## src/rtl/flappy_pkg.sv

```systemverilog
// Geometry and coordinate types shared by the game producers and game_render_controller,
// so collision, scoring and render geometry all agree.
package flappy_pkg;

    localparam int COORD_W  = 17;
    localparam int SCREEN_W = 640;
    localparam int SCREEN_H = 480;
    localparam int PIPE_W   = 52;
    localparam int BIRD_X   = 160;

    typedef logic signed [COORD_W-1:0] coord_t;

    // Widen a plain integer constant into the signed coordinate domain.
    function automatic coord_t to_coord(input int v);
        return coord_t'(v);
    endfunction

endpackage

```

## src/rtl/pipe_scroller_lfsr16.sv

```systemverilog
// Free-running 16-bit Galois LFSR (x^16+x^14+x^13+x^11+1); a nonzero seed keeps it off zero.
module lfsr16 (
    input  logic        clock,
    input  logic        resetn,
    input  logic [15:0] seed,
    output logic [15:0] q
);

    localparam logic [15:0] TAPS = 16'hB400;

    always_ff @(posedge clock) begin
        if (!resetn) begin
            q <= seed;
        end else begin
            q <= {1'b0, q[15:1]} ^ (q[0] ? TAPS : 16'h0000);
        end
    end

endmodule

```

## src/rtl/pipe_scroller.sv

```systemverilog
// Scrolls three pipe pairs left at a divided rate, respawning each off the right edge
// with an LFSR-chosen gap height; emits an update strobe and a score pulse.
module pipe_scroller
    import flappy_pkg::COORD_W;
    import flappy_pkg::coord_t;
    import flappy_pkg::to_coord;
#(
    parameter int          SPEED_DIVIDER  = 500000,
    parameter int          STEP           = 1,
    parameter int          SCREEN_W       = flappy_pkg::SCREEN_W,
    parameter int          PIPE_W         = flappy_pkg::PIPE_W,
    parameter int          PIPE_SPACING   = 240,
    parameter int          GAP_MIN_Y      = 40,
    parameter int          GAP_RANGE_LOG2 = 8,
    parameter int          BIRD_X         = flappy_pkg::BIRD_X,
    parameter logic [15:0] LFSR_SEED      = 16'hACE1
) (
    input  logic                      clock,
    input  logic                      resetn,
    input  logic                      iRun,
    input  logic                      iRestart,
    output logic signed [COORD_W-1:0] oPipe1X,
    output logic signed [COORD_W-1:0] oPipe2X,
    output logic signed [COORD_W-1:0] oPipe3X,
    output logic signed [COORD_W-1:0] oPipe1Y,
    output logic signed [COORD_W-1:0] oPipe2Y,
    output logic signed [COORD_W-1:0] oPipe3Y,
    output logic                      oUpdate,
    output logic                      oScore
);

    localparam int                 CNT_W      = $clog2(SPEED_DIVIDER);
    localparam logic [CNT_W-1:0]   CNT_LAST   = CNT_W'(SPEED_DIVIDER - 1);
    localparam logic [CNT_W-1:0]   CNT_ONE    = CNT_W'(1);
    localparam int                 NUM_PIPES  = 3;

    localparam coord_t STEP_C     = to_coord(STEP);
    localparam coord_t NEG_PIPE_W = to_coord(-PIPE_W);
    localparam coord_t RESPAWN_DX = to_coord(NUM_PIPES * PIPE_SPACING);
    localparam coord_t PIPE_W_C   = to_coord(PIPE_W);
    localparam coord_t BIRD_X_C   = to_coord(BIRD_X);
    localparam coord_t Y_INIT     = to_coord(GAP_MIN_Y + (1 << (GAP_RANGE_LOG2 - 1)));

    function automatic coord_t init_x(input int k);
        return to_coord(SCREEN_W + k * PIPE_SPACING);
    endfunction

    // Gap top drawn from the low LFSR bits, zero-extended so it never goes below GAP_MIN_Y.
    function automatic coord_t respawn_y(input logic [15:0] r);
        return to_coord(GAP_MIN_Y) + coord_t'(r[GAP_RANGE_LOG2-1:0]);
    endfunction

    logic [15:0]      lfsr_q;
    logic [CNT_W-1:0] cnt_p0;
    logic             tick_p0;
    coord_t           xn_p0    [NUM_PIPES];
    coord_t           x_d_p0   [NUM_PIPES];
    coord_t           y_d_p0   [NUM_PIPES];
    logic             cross_p0 [NUM_PIPES];
    logic             any_cross_p0;

    coord_t           x_p1     [NUM_PIPES];
    coord_t           y_p1     [NUM_PIPES];
    logic             vld_p1;
    logic             score_p1;

    lfsr16 u_lfsr (
        .clock  (clock),
        .resetn (resetn),
        .seed   (LFSR_SEED),
        .q      (lfsr_q)
    );

    // Stage p0: divider tick and next-position arithmetic for every pipe.
    assign tick_p0 = iRun && (cnt_p0 == CNT_LAST);

    always_comb begin
        any_cross_p0 = 1'b0;
        for (int k = 0; k < NUM_PIPES; k++) begin
            xn_p0[k]    = x_p1[k] - STEP_C;
            cross_p0[k] = ((x_p1[k] + PIPE_W_C) >= BIRD_X_C) &&
                          ((xn_p0[k] + PIPE_W_C) < BIRD_X_C);
            if (xn_p0[k] < NEG_PIPE_W) begin
                x_d_p0[k] = xn_p0[k] + RESPAWN_DX;
                y_d_p0[k] = respawn_y(lfsr_q);
            end else begin
                x_d_p0[k] = xn_p0[k];
                y_d_p0[k] = y_p1[k];
            end
            any_cross_p0 = any_cross_p0 | cross_p0[k];
        end
    end

    always_ff @(posedge clock) begin
        if (!resetn) begin
            cnt_p0 <= '0;
        end else if (iRestart) begin
            cnt_p0 <= '0;
        end else if (iRun) begin
            cnt_p0 <= tick_p0 ? '0 : cnt_p0 + CNT_ONE;
        end
    end

    // Stage p1: registered positions and strobes, visible the cycle after the tick.
    always_ff @(posedge clock) begin
        if (!resetn) begin
            for (int k = 0; k < NUM_PIPES; k++) begin
                x_p1[k] <= init_x(k);
                y_p1[k] <= Y_INIT;
            end
            vld_p1   <= 1'b0;
            score_p1 <= 1'b0;
        end else if (iRestart) begin
            for (int k = 0; k < NUM_PIPES; k++) begin
                x_p1[k] <= init_x(k);
                y_p1[k] <= Y_INIT;
            end
            vld_p1   <= 1'b1;
            score_p1 <= 1'b0;
        end else begin
            vld_p1   <= tick_p0;
            score_p1 <= tick_p0 && any_cross_p0;
            if (tick_p0) begin
                for (int k = 0; k < NUM_PIPES; k++) begin
                    x_p1[k] <= x_d_p0[k];
                    y_p1[k] <= y_d_p0[k];
                end
            end
        end
    end

    assign oPipe1X = x_p1[0];
    assign oPipe2X = x_p1[1];
    assign oPipe3X = x_p1[2];
    assign oPipe1Y = y_p1[0];
    assign oPipe2Y = y_p1[1];
    assign oPipe3Y = y_p1[2];
    assign oUpdate = vld_p1;
    assign oScore  = score_p1;

endmodule

```

## config.mk

```make
export PLATFORM = ihp-sg13g2
export DESIGN_NAME = pipe_scroller
export DESIGN_NICKNAME = d
export VERILOG_FILES = /design/src/rtl/flappy_pkg.sv /design/src/rtl/pipe_scroller_lfsr16.sv /design/src/rtl/pipe_scroller.sv
export SDC_FILE = /design/constraint.sdc
export NUM_CORES = 1
export LEC_CHECK = 0
export BUFFER_PORTS_ARGS = -buffer_cell sg13g2_buf_1
export CAP_MARGIN = 20
export CORE_MARGIN = 20
export CORE_UTILIZATION = 62
export CTS_CLUSTER_DIAMETER = 120
export DETAILED_ROUTE_END_ITERATION = 8
export MAX_ROUTING_LAYER = Metal4
export PLACE_DENSITY_LB_ADDON = 0.15
export SLEW_MARGIN = 15
export SYNTH_ARGS = -nofsm -noshare
export SYNTH_HDL_FRONTEND = slang
export SYNTH_SLANG_ARGS = --single-unit
```

## constraint.sdc

```tcl
create_clock -name clock -period 4.6 [get_ports clock]
set_input_delay 0.92 -clock clock [delete_from_list [all_inputs] [get_ports clock]]
set_output_delay 0.92 -clock clock [all_outputs]
set_load 0.05 [all_outputs]
```

Word level (Yosys, flattened, before mapping)
Memory sizes are Yosys's and may differ from the RTL's.
Index checks and enable logic that the tools add are counted.
{ "classes": {"mux": 29, "n_reduce_logical": 6, "eq_ne": 1, "add_sub_neg": 14, "n_bitwise": 16, "magnitude_cmp": 9} }
{ "op_table": {"columns": ["op", "count"], "rows": [
  ["17-bit 2-to-1 mux", 18],
  ["17-bit by 7-bit adder with 17-bit output, second input constant", 6],
  ["17-bit by 11-bit adder with 17-bit output, second input constant", 3],
  ["17-bit by 9-bit greater-or-equal comparator with 1-bit output, second input constant", 3],
  ["17-bit by 7-bit less-than comparator with 1-bit output, second input constant", 3],
  ["17-bit by 9-bit less-than comparator with 1-bit output, second input constant", 3],
  ["17-bit by 2-bit subtractor with 17-bit output, second input constant", 3],
  ["19-bit by 1-bit adder with 19-bit output, second input constant", 1],
  ["19-bit == test, second input constant", 1],
  ["19-bit 2-to-1 mux", 1],
  ["16-bit 2-to-1 mux", 1],
  ["15-bit by 16-bit bitwise XOR with 16-bit output", 1],
  ["1-bit bitwise OR", 14],
  ["6-bit by 8-bit adder with 9-bit output, first input constant", 1],
  ["1-bit 2-to-1 mux", 9],
  ["1-bit logical AND", 5],
  ["2-bit OR reduction", 1],
  ["1-bit NOT", 1]
]} }
{ "word_totals": {"in_bits": 4, "word_cells": 81, "register_bits": 37, "mem_bits_rw": 102, "mem_count": 2} }
{ "mem_list": {"columns": ["memory", "depth", "width", "rd", "rd_ports_with_merged_regs", "wr", "line", "rtl"], "rows": [
  ["x_p1", 3, 17, 3, 0, 3, "pipe_scroller.sv:62", "coord_t x_p1 [NUM_PIPES];"],
  ["y_p1", 3, 17, 3, 0, 3, "pipe_scroller.sv:63", "coord_t y_p1 [NUM_PIPES];"]
]} }

Logic depth before layout (Yosys ltp)
Gate-level depths: netlist of the first run.
An unclocked memory read counts as a cell.
{ "depth": {"word_depth": 8, "ltp_mapped": 12, "depth_no_buf": 8} }

Modules after synthesis
Synthesis of the first run repeated with hierarchy kept, for this count alone.
{ "hier_totals": {"cells_unflattened": 792, "area_unflattened_um2": 12526.4} }
{ "modules_own_cells": {"columns": ["module", "cells_each", "area_per_inst_um2", "n_inst"], "rows": [
  ["pipe_scroller", 751, 11299.9, 1],
  ["lfsr16", 41, 1226.5, 1]
]} }

Worst setup path after synthesis of the first run
OpenSTA, ideal clock, no wires.
{ "synth_path": {"path_kind": "input port to flip-flop", "from": "in iRun", "to": "reg cnt_p0[17]", "path_buffers": 2, "t_arrival_ns": 2.188, "slack_ns": 2.289, "setup_ns": 0.123, "t_required_ns": 4.477, "path_stages": 10, "cell_sequence": "and4_1 -> buf_8 -> and4_1 -> buf_8 -> nand4_1 -> nor3_2 -> nand4_1 -> nor3_2 -> xnor2_1 -> nor2_1"} }
{ "synth_between": {"elab_chain_len": 2} }
{ "synth_lines": {"columns": ["item", "line", "rtl"], "rows": [
  ["start: declaration", "pipe_scroller.sv:20", "input logic iRun,"],
  ["1-bit logical AND", "pipe_scroller.sv:75", "assign tick_p0 = iRun && (cnt_p0 == CNT_LAST);"],
  ["19-bit 2-to-1 mux", "pipe_scroller.sv:100", "cnt_p0 <= tick_p0 ? '0 : cnt_p0 + CNT_ONE;"],
  ["end signal: assignment", "pipe_scroller.sv:100", null],
  ["end: declaration", "pipe_scroller.sv:54", "logic [CNT_W-1:0] cnt_p0;"]
]} }
Several ways; a longest one is shown, not always the timed one.
A chain may end at the register's enable or synchronous reset.

==> results.md, run 1 <==
- Status: complete, but fails checks
- Failing checks: fanout limit
- Synth Cell Area: around 12,000 µm²
- Resize count post-CTS: 0
- Gr ovfl total: 0
- Max-Cap Viols: 0
- Die Height: about 180 µm
- Via density: 5.79
- Worst slew margin: 83.5%
- Final Hold Fails: 0
- CTS tree: built
- Simple-Gate Fraction of Synth Area: 27.4%
- TNS Setup: 0 ps
- Compound-gate portion of the synthesized area: around 7.8%
- Final HPWL DP: 17,800 µm
- P&R area growth vs syn: 17.3%
- CP Launch Type: primary input
- CTS buffer count: a little under 50
- Post-synth top area cell: dfrbpq_1
- Nets: just under 1,000
- # DRC: 0
- WS Path Type: primary input to flop
- Metal4 WL: approximately 1000 µm
- Worst-Margin Slew: 413 ps
- Tap cells: 0
- Largest family of logic cells by synthesized area: simple AND/OR/NAND/NOR gates
- Period utilization: a little under three fifths
- CP endpoint kind: flop
- RSZ-0062 raised after global routing: false
- CP dominant cell by count: buf_1
- Clk buf depth: 3
- Number of global-route vias before repair: ~5,600
- Wire per inst: around 24 µm
- Drt first pass iters: 4
- Diodes inserted: 0
- Fmax: 395 MHz
- Overall die width: 178 µm
- Synth area leaders: dfrbpq_1 (48%), nor2_1 (6.5%), xnor2_1 (5.5%)
- Worst hold slack: approximately 260 ps
- Yosys cell types: 36
- Final Critical Period: 2530 ps
- ANT nets after route: 0
- Io pins: between 100 and 150
- Crit-path max FO: 8
- Largest net degree at the start of global routing: 17
- Initial antenna violation count: 0
- Via count: between 5,000 and 6,000
- Syn_area_per_cell: roughly 16 µm²
- Slew Viols, Final: 0
- Setup violators final: 0
- Min-delay worst type: flop to flop
- Starting DRC count in detailed routing: between 300 and 400
- Worst Path Required: about 4900 ps
- Crit path DAT: about 2800 ps
- XOR/XNOR Fraction of Synth Area: around 8.0%
- Hold_buf cts: 0
- Sequential area share after synthesis: a little under half
- Fraction of layout cells with a size suffix above 1: under 10%
- H-tree Lvls: 5
- Cell chain of the critical path: buf_1 -> and4_1 -> and2_1 -> nand4_1 -> buf_1 -> buf_1 -> buf_1 -> nor3_2 -> nor2_1 -> mux2_1
- Placeable Area: approximately 18,000 µm²
- Initial Util: 65.0%
- Die area: ~32,000 µm²
- Fill count: about 800
- #FFs+latches synth: between 100 and 150
- Maximum VDD drop: roughly 1400 µV
- Clock latency on the worst-skew pair: approximately 430 ps
- Area share of the largest cell type after synthesis: 47.5%
- Metal2 WL: about 13,000 µm
- Mapped Cells: 758
- Setup Skew: ~16 ps
- Global-route wire length before repair: 37,100 µm
- WL final: 23,400 µm
- DR WL Metal3: approximately 9600 µm
- Root buf cell: buf_4
- GP Congestion: 0.686
- Total track usage: 13.8%
- Crit-path max cell delay: 300 ps
- Total setup buffers inserted after CTS: 0
- Clk sinks: about 120
- Clock Pin Slew Worst Setup and Hold Paths: 40 ps
- Slowest cell on crit path: nor3_2
- Yosys Warn Count: 1
- Num rows: 35
- Max-fanout violation count: 1
- Mux contribution to synthesized area: between 2 and 2.5%
- Power density cells: between 150 and 200 nW/µm²
- Port Buffers: just over 80
- Leak pwr: ~340 nW
[state kept, by name, summed over array words and instances, names as in the netlist]
signal / flops
x_p1: 51
y_p1: 27
cnt_p0: 19
u_lfsr.q: 16
oScore: 1
oUpdate: 1
[worst paths after layout]
kind	from	slack, ps	cells past startpoint	to
setup reg to reg	x_p1[0][34]	2270	9	y_p1[0][35]
hold / removal	u_lfsr.q[12]	260	1	u_lfsr.q[11]
hold reg to reg	u_lfsr.q[12]	260	1	u_lfsr.q[11]
setup / recovery	iRun	2070	10	y_p1[0][22]
[Yosys cell counts, drive strengths merged]
master,instances
nand3b,9
tiehi,1
and3,6
inv,23
a21oi,41
or2,10
or4,3
tielo,1
a21o,2
nand4,13
nand2,65
buf,85
a22oi,7
dfrbpq,115
nand3,32
and4,7
nor3,37
a221oi,7
or3,8
and2,21
nor2b,6
nor4,24
nand2b,11
mux2,14
o21ai,38
xor2,20
xnor2,45
nor2,107
[stage by stage]
step | cell area [µm²] | cells | total power [mW] | worst slack [ps] | utilization, %
2_1_floorplan | 12800 | 895 | 1.40 | 2290 | -
3_3_place_gp | 13000 | 927 | 1.41 | 1870 | 71.2
3_5_place_dp | 13000 | 927 | 1.41 | 1690 | 71.2
4_1_cts | 13900 | 989 | 2.24 | 2130 | 76.3
5_1_grt | 13900 | 989 | 2.31 | 1970 | 76.3
6_report | 13900 | 989 | 2.24 | 2070 | 76.3
[where the power goes]
part	switching [mW]	internal [mW]	total (mW)
logic	0.0489	0.0103	0.0593
registers	0.00465	1.33	1.34
clock network	0.320	0.524	0.844
[cell families (layout without fill, tap and decap cells)]
kind of cell | after synthesis | in the layout
mux | 14 | 14
compound gates | 95 | 95
simple gates | 359 | 359
xor+xnor | 65 | 65
buf+inv | 108 | 202
flops | 115 | 115
other cells | 2 | 139
[cell usage in the layout, fill, tap and decap left out, types with 4 or more instances in the layout]
cell type	Yosys	routed
and2_1	21	21
buf_8	2	16
xor2_1	20	20
a221oi_1	7	7
nand3_1	32	32
nor4_2	4	4
tielo	1	24
nor2b_1	6	6
or3_1	7	7
dfrbpq_1	115	115
buf_4	6	33
mux2_1	14	14
o21ai_1	38	38
and4_1	7	7
nor2_1	106	106
nor3_2	5	5
buf_1	64	117
or2_1	10	10
nand2_1	62	62
a21oi_1	41	41
xnor2_1	45	45
a22oi_1	7	7
and3_1	6	6
tiehi	1	115
inv_1	23	36
nand2b_1	11	11
nand4_1	13	13
nor4_1	20	20
nand3b_1	9	9
nor3_1	32	32
[worst max-delay path, delay by kind of cell]
kind,cells,cell delay [ps]
and+or+nand+nor,5,1060
buffers and inverters,4,700
muxes,1,160
[final cells by class]
cell class | count | area (µm²) | share of cell area [%]
sequential | 115 | 5630 | 40.5
timing repair buffer | 117 | 849 | 6.11
clock inverter | 13 | 70.8 | 0.509
multi-input combinational | 533 | 5360 | 38.6
inverter | 23 | 125 | 0.900
clock buffer | 49 | 856 | 6.16
tie | 139 | 1010 | 7.25
[layer usage]
layer | share of wire, % | vias up | global-route usage, %
Metal1 | - | 2941 | -
Metal2 | 54 | 2590 | 26.5
Metal3 | 41 | 196 | 14.4
Metal4 | 4.4 | 0 | 0.301
Metal5 | 0 | - | -
Note: power is estimated with default switching activity, not from simulation.
==> run 2, diff against run 1 <==
- CORE_UTILIZATION: 62 -> 52
- clock period: 4.6 -> 2.3 ns (I/O delays scaled with it)
==> results.md, run 2 (same netlist as run 1, synthesis figures left out) <==
- Worst Path Required: 2530 ps
- Port Buffers: 83
- Total track usage: around an eighth
- DR top layer: Metal4
- Power density cells: a little under 400 nW/µm²
- CP endpoint kind: flop
- Via density: between 5 and 6
- Final HPWL DP: about 18,000 µm
- Placed cell areas: ~13,000 µm²
- Worst hold slack: approximately 260 ps
- RR Endpoint: y_p1[0][34]
- Final Critical Period: ~2000 ps
- CTS tree: built
- Min-delay worst type: flop to flop
- Clock latency on the worst-skew pair: roughly 370 ps
- Crit-path max FO: 8
- Die Height: 191 µm
- Leak pwr: roughly 550 nW
- Nets: 987
- Placeable Area: about 22,000 µm²
- Most common cell after layout, fill and taps aside: buf_1
- Period utilization: roughly 86%
- Maximum VDD drop: ~11,000 µV
- Diodes inserted: 0
- Io pins: roughly 110
- H-tree Lvls: 5
- Final Instance Area: between 10,000 and 15,000 µm²
- Clk buf depth: 3
- Resize count post-CTS: 0
- Clock Pin Slew Worst Setup and Hold Paths: ~20 ps
- DR WL Metal3: roughly 9900 µm
- Fraction of layout cells with a size suffix above 1: 6.74%
- Slew Viols, Final: 0
- Largest regs: x_p1 x51, y_p1 x27, cnt_p0 x19
- WL final: ~23,000 µm
- Final Hold Fails: 0
- Tap cells: 0
- Most frequent cells in the layout: buf_1 (118), dfrbpq_1 (115), tiehi (115)
- Max-fanout violation count: 1
- Gr ovfl total: 0
- Wire per inst: approximately 23 µm
- Initial antenna violation count: 0
- Worst-Margin Slew: 319 ps
- GP Congestion: 0.685
- Root buf cell: buf_8
- Fmax: around 510 MHz
- Starting DRC count in detailed routing: 283
- R2r startpoint: x_p1[0][34]
- R2R Setup Slk: 320 ps
- Metal2 WL: about 13,000 µm
- Setup Skew: between 5 and 6 ps
- Initial Util: a little over half
- Worst slew margin: between 80% and 90%
- Hold worst-path end: u_lfsr.q[8]
- FF-to-FF path depth: 10
- Setup violators final: 0
- CTS buffer count: just under 50
- Metal4 WL: between 700 and 800 µm
- Largest net degree at the start of global routing: 17
- Failing checks: fanout limit
- WS Path Type: flop to flop
- Total Power: about 5.7 mW
- Drt first pass iters: 4
- Global-route wire length before repair: between 30,000 and 40,000 µm
- Die area: about 36,000 µm²
- P&R area growth vs syn: 23.2%
- TNS Setup: 0 ps
- CP Launch Type: flop
- Min-delay src: u_lfsr.q[9]
- Number of global-route vias before repair: around 5,600
- Clk sinks: approximately 120
- # DRC: 0
- Hold Crit Depth: 1
- Via count: about 5,600
- Max-Cap Viols: 0
- Crit path DAT: 2210 ps
- Reg with most FFs: x_p1
- Fin util: ~66%
- Total setup buffers inserted after CTS: 0
- Overall die width: ~190 µm
- Status: complete, but fails checks
- ANT nets after route: 0
- Num rows: 39
- Max reg flops: 51
- RSZ-0062 raised after global routing: false
- Hold_buf cts: 0
run 2: cell count changes in the layout (fill, tap and decap cells not counted):
cell / delta
buf_2: +4
buf_16: +16
buf_4: -33
buf_1: +1
buf_8: +17
run 2: stage by stage:
step / cells / worst slack [ps]
global placement: 932 / 299
floorplan: 895 / 449
finish: 994 / 321
CTS: 994 / 316
detailed placement: 932 / 178
global route: 994 / 94.2
run 2: worst max-delay path by stage:
| stage | startpoint | cells after the start | to |
|---|---|---|---|
| 4_1_cts | x_p1[0][34] | 10 | y_p1[0][34] |
| 5_1_grt | x_p1[0][34] | 10 | y_p1[0][35] |
| 3_3_place_gp | iRun | 9 | cnt_p0[18] |
| 6_report | x_p1[0][34] | 10 | y_p1[0][34] |
| 3_5_place_dp | iRun | 9 | cnt_p0[17] |
| 2_1_floorplan | iRun | 10 | cnt_p0[17] |
run 2: report_power, final:
group	switching (mW)	internal, mW
registers	0.00909	2.67
clock network	0.800	2.07
logic	0.0985	0.0215
total	0.908	4.77
run 2: cell type report:
| cell class | instances | area (µm²) |
|---|---|---|
| Clock inverter | 13 | 70.8 |
| Inverter | 23 | 125 |
| Multi-Input combinational cell | 533 | 5360 |
| Fill cell | 1143 | 7620 |
| Sequential cell | 115 | 5630 |
| Timing Repair Buffer | 122 | 893 |
| Clock buffer | 49 | 1500 |
| Tie cell | 139 | 1010 |
run 2: worst max-delay path, cell delays in order, from the launching register on:
cell      delay [ps]
dfrbpq_1         220
nor4_2           290
nand3_1          180
buf_1            150
o21ai_1          100
nand3b_1         210
nand2_2          140
o21ai_1          130
buf_1            200
buf_1            140
o21ai_1           90
run 2: metal layers:
metal	up-vias	track usage, %
Metal5	-	-
Metal4	0	0.124
Metal3	139	13.0
Metal2	2501	22.6
Metal1	2942	-
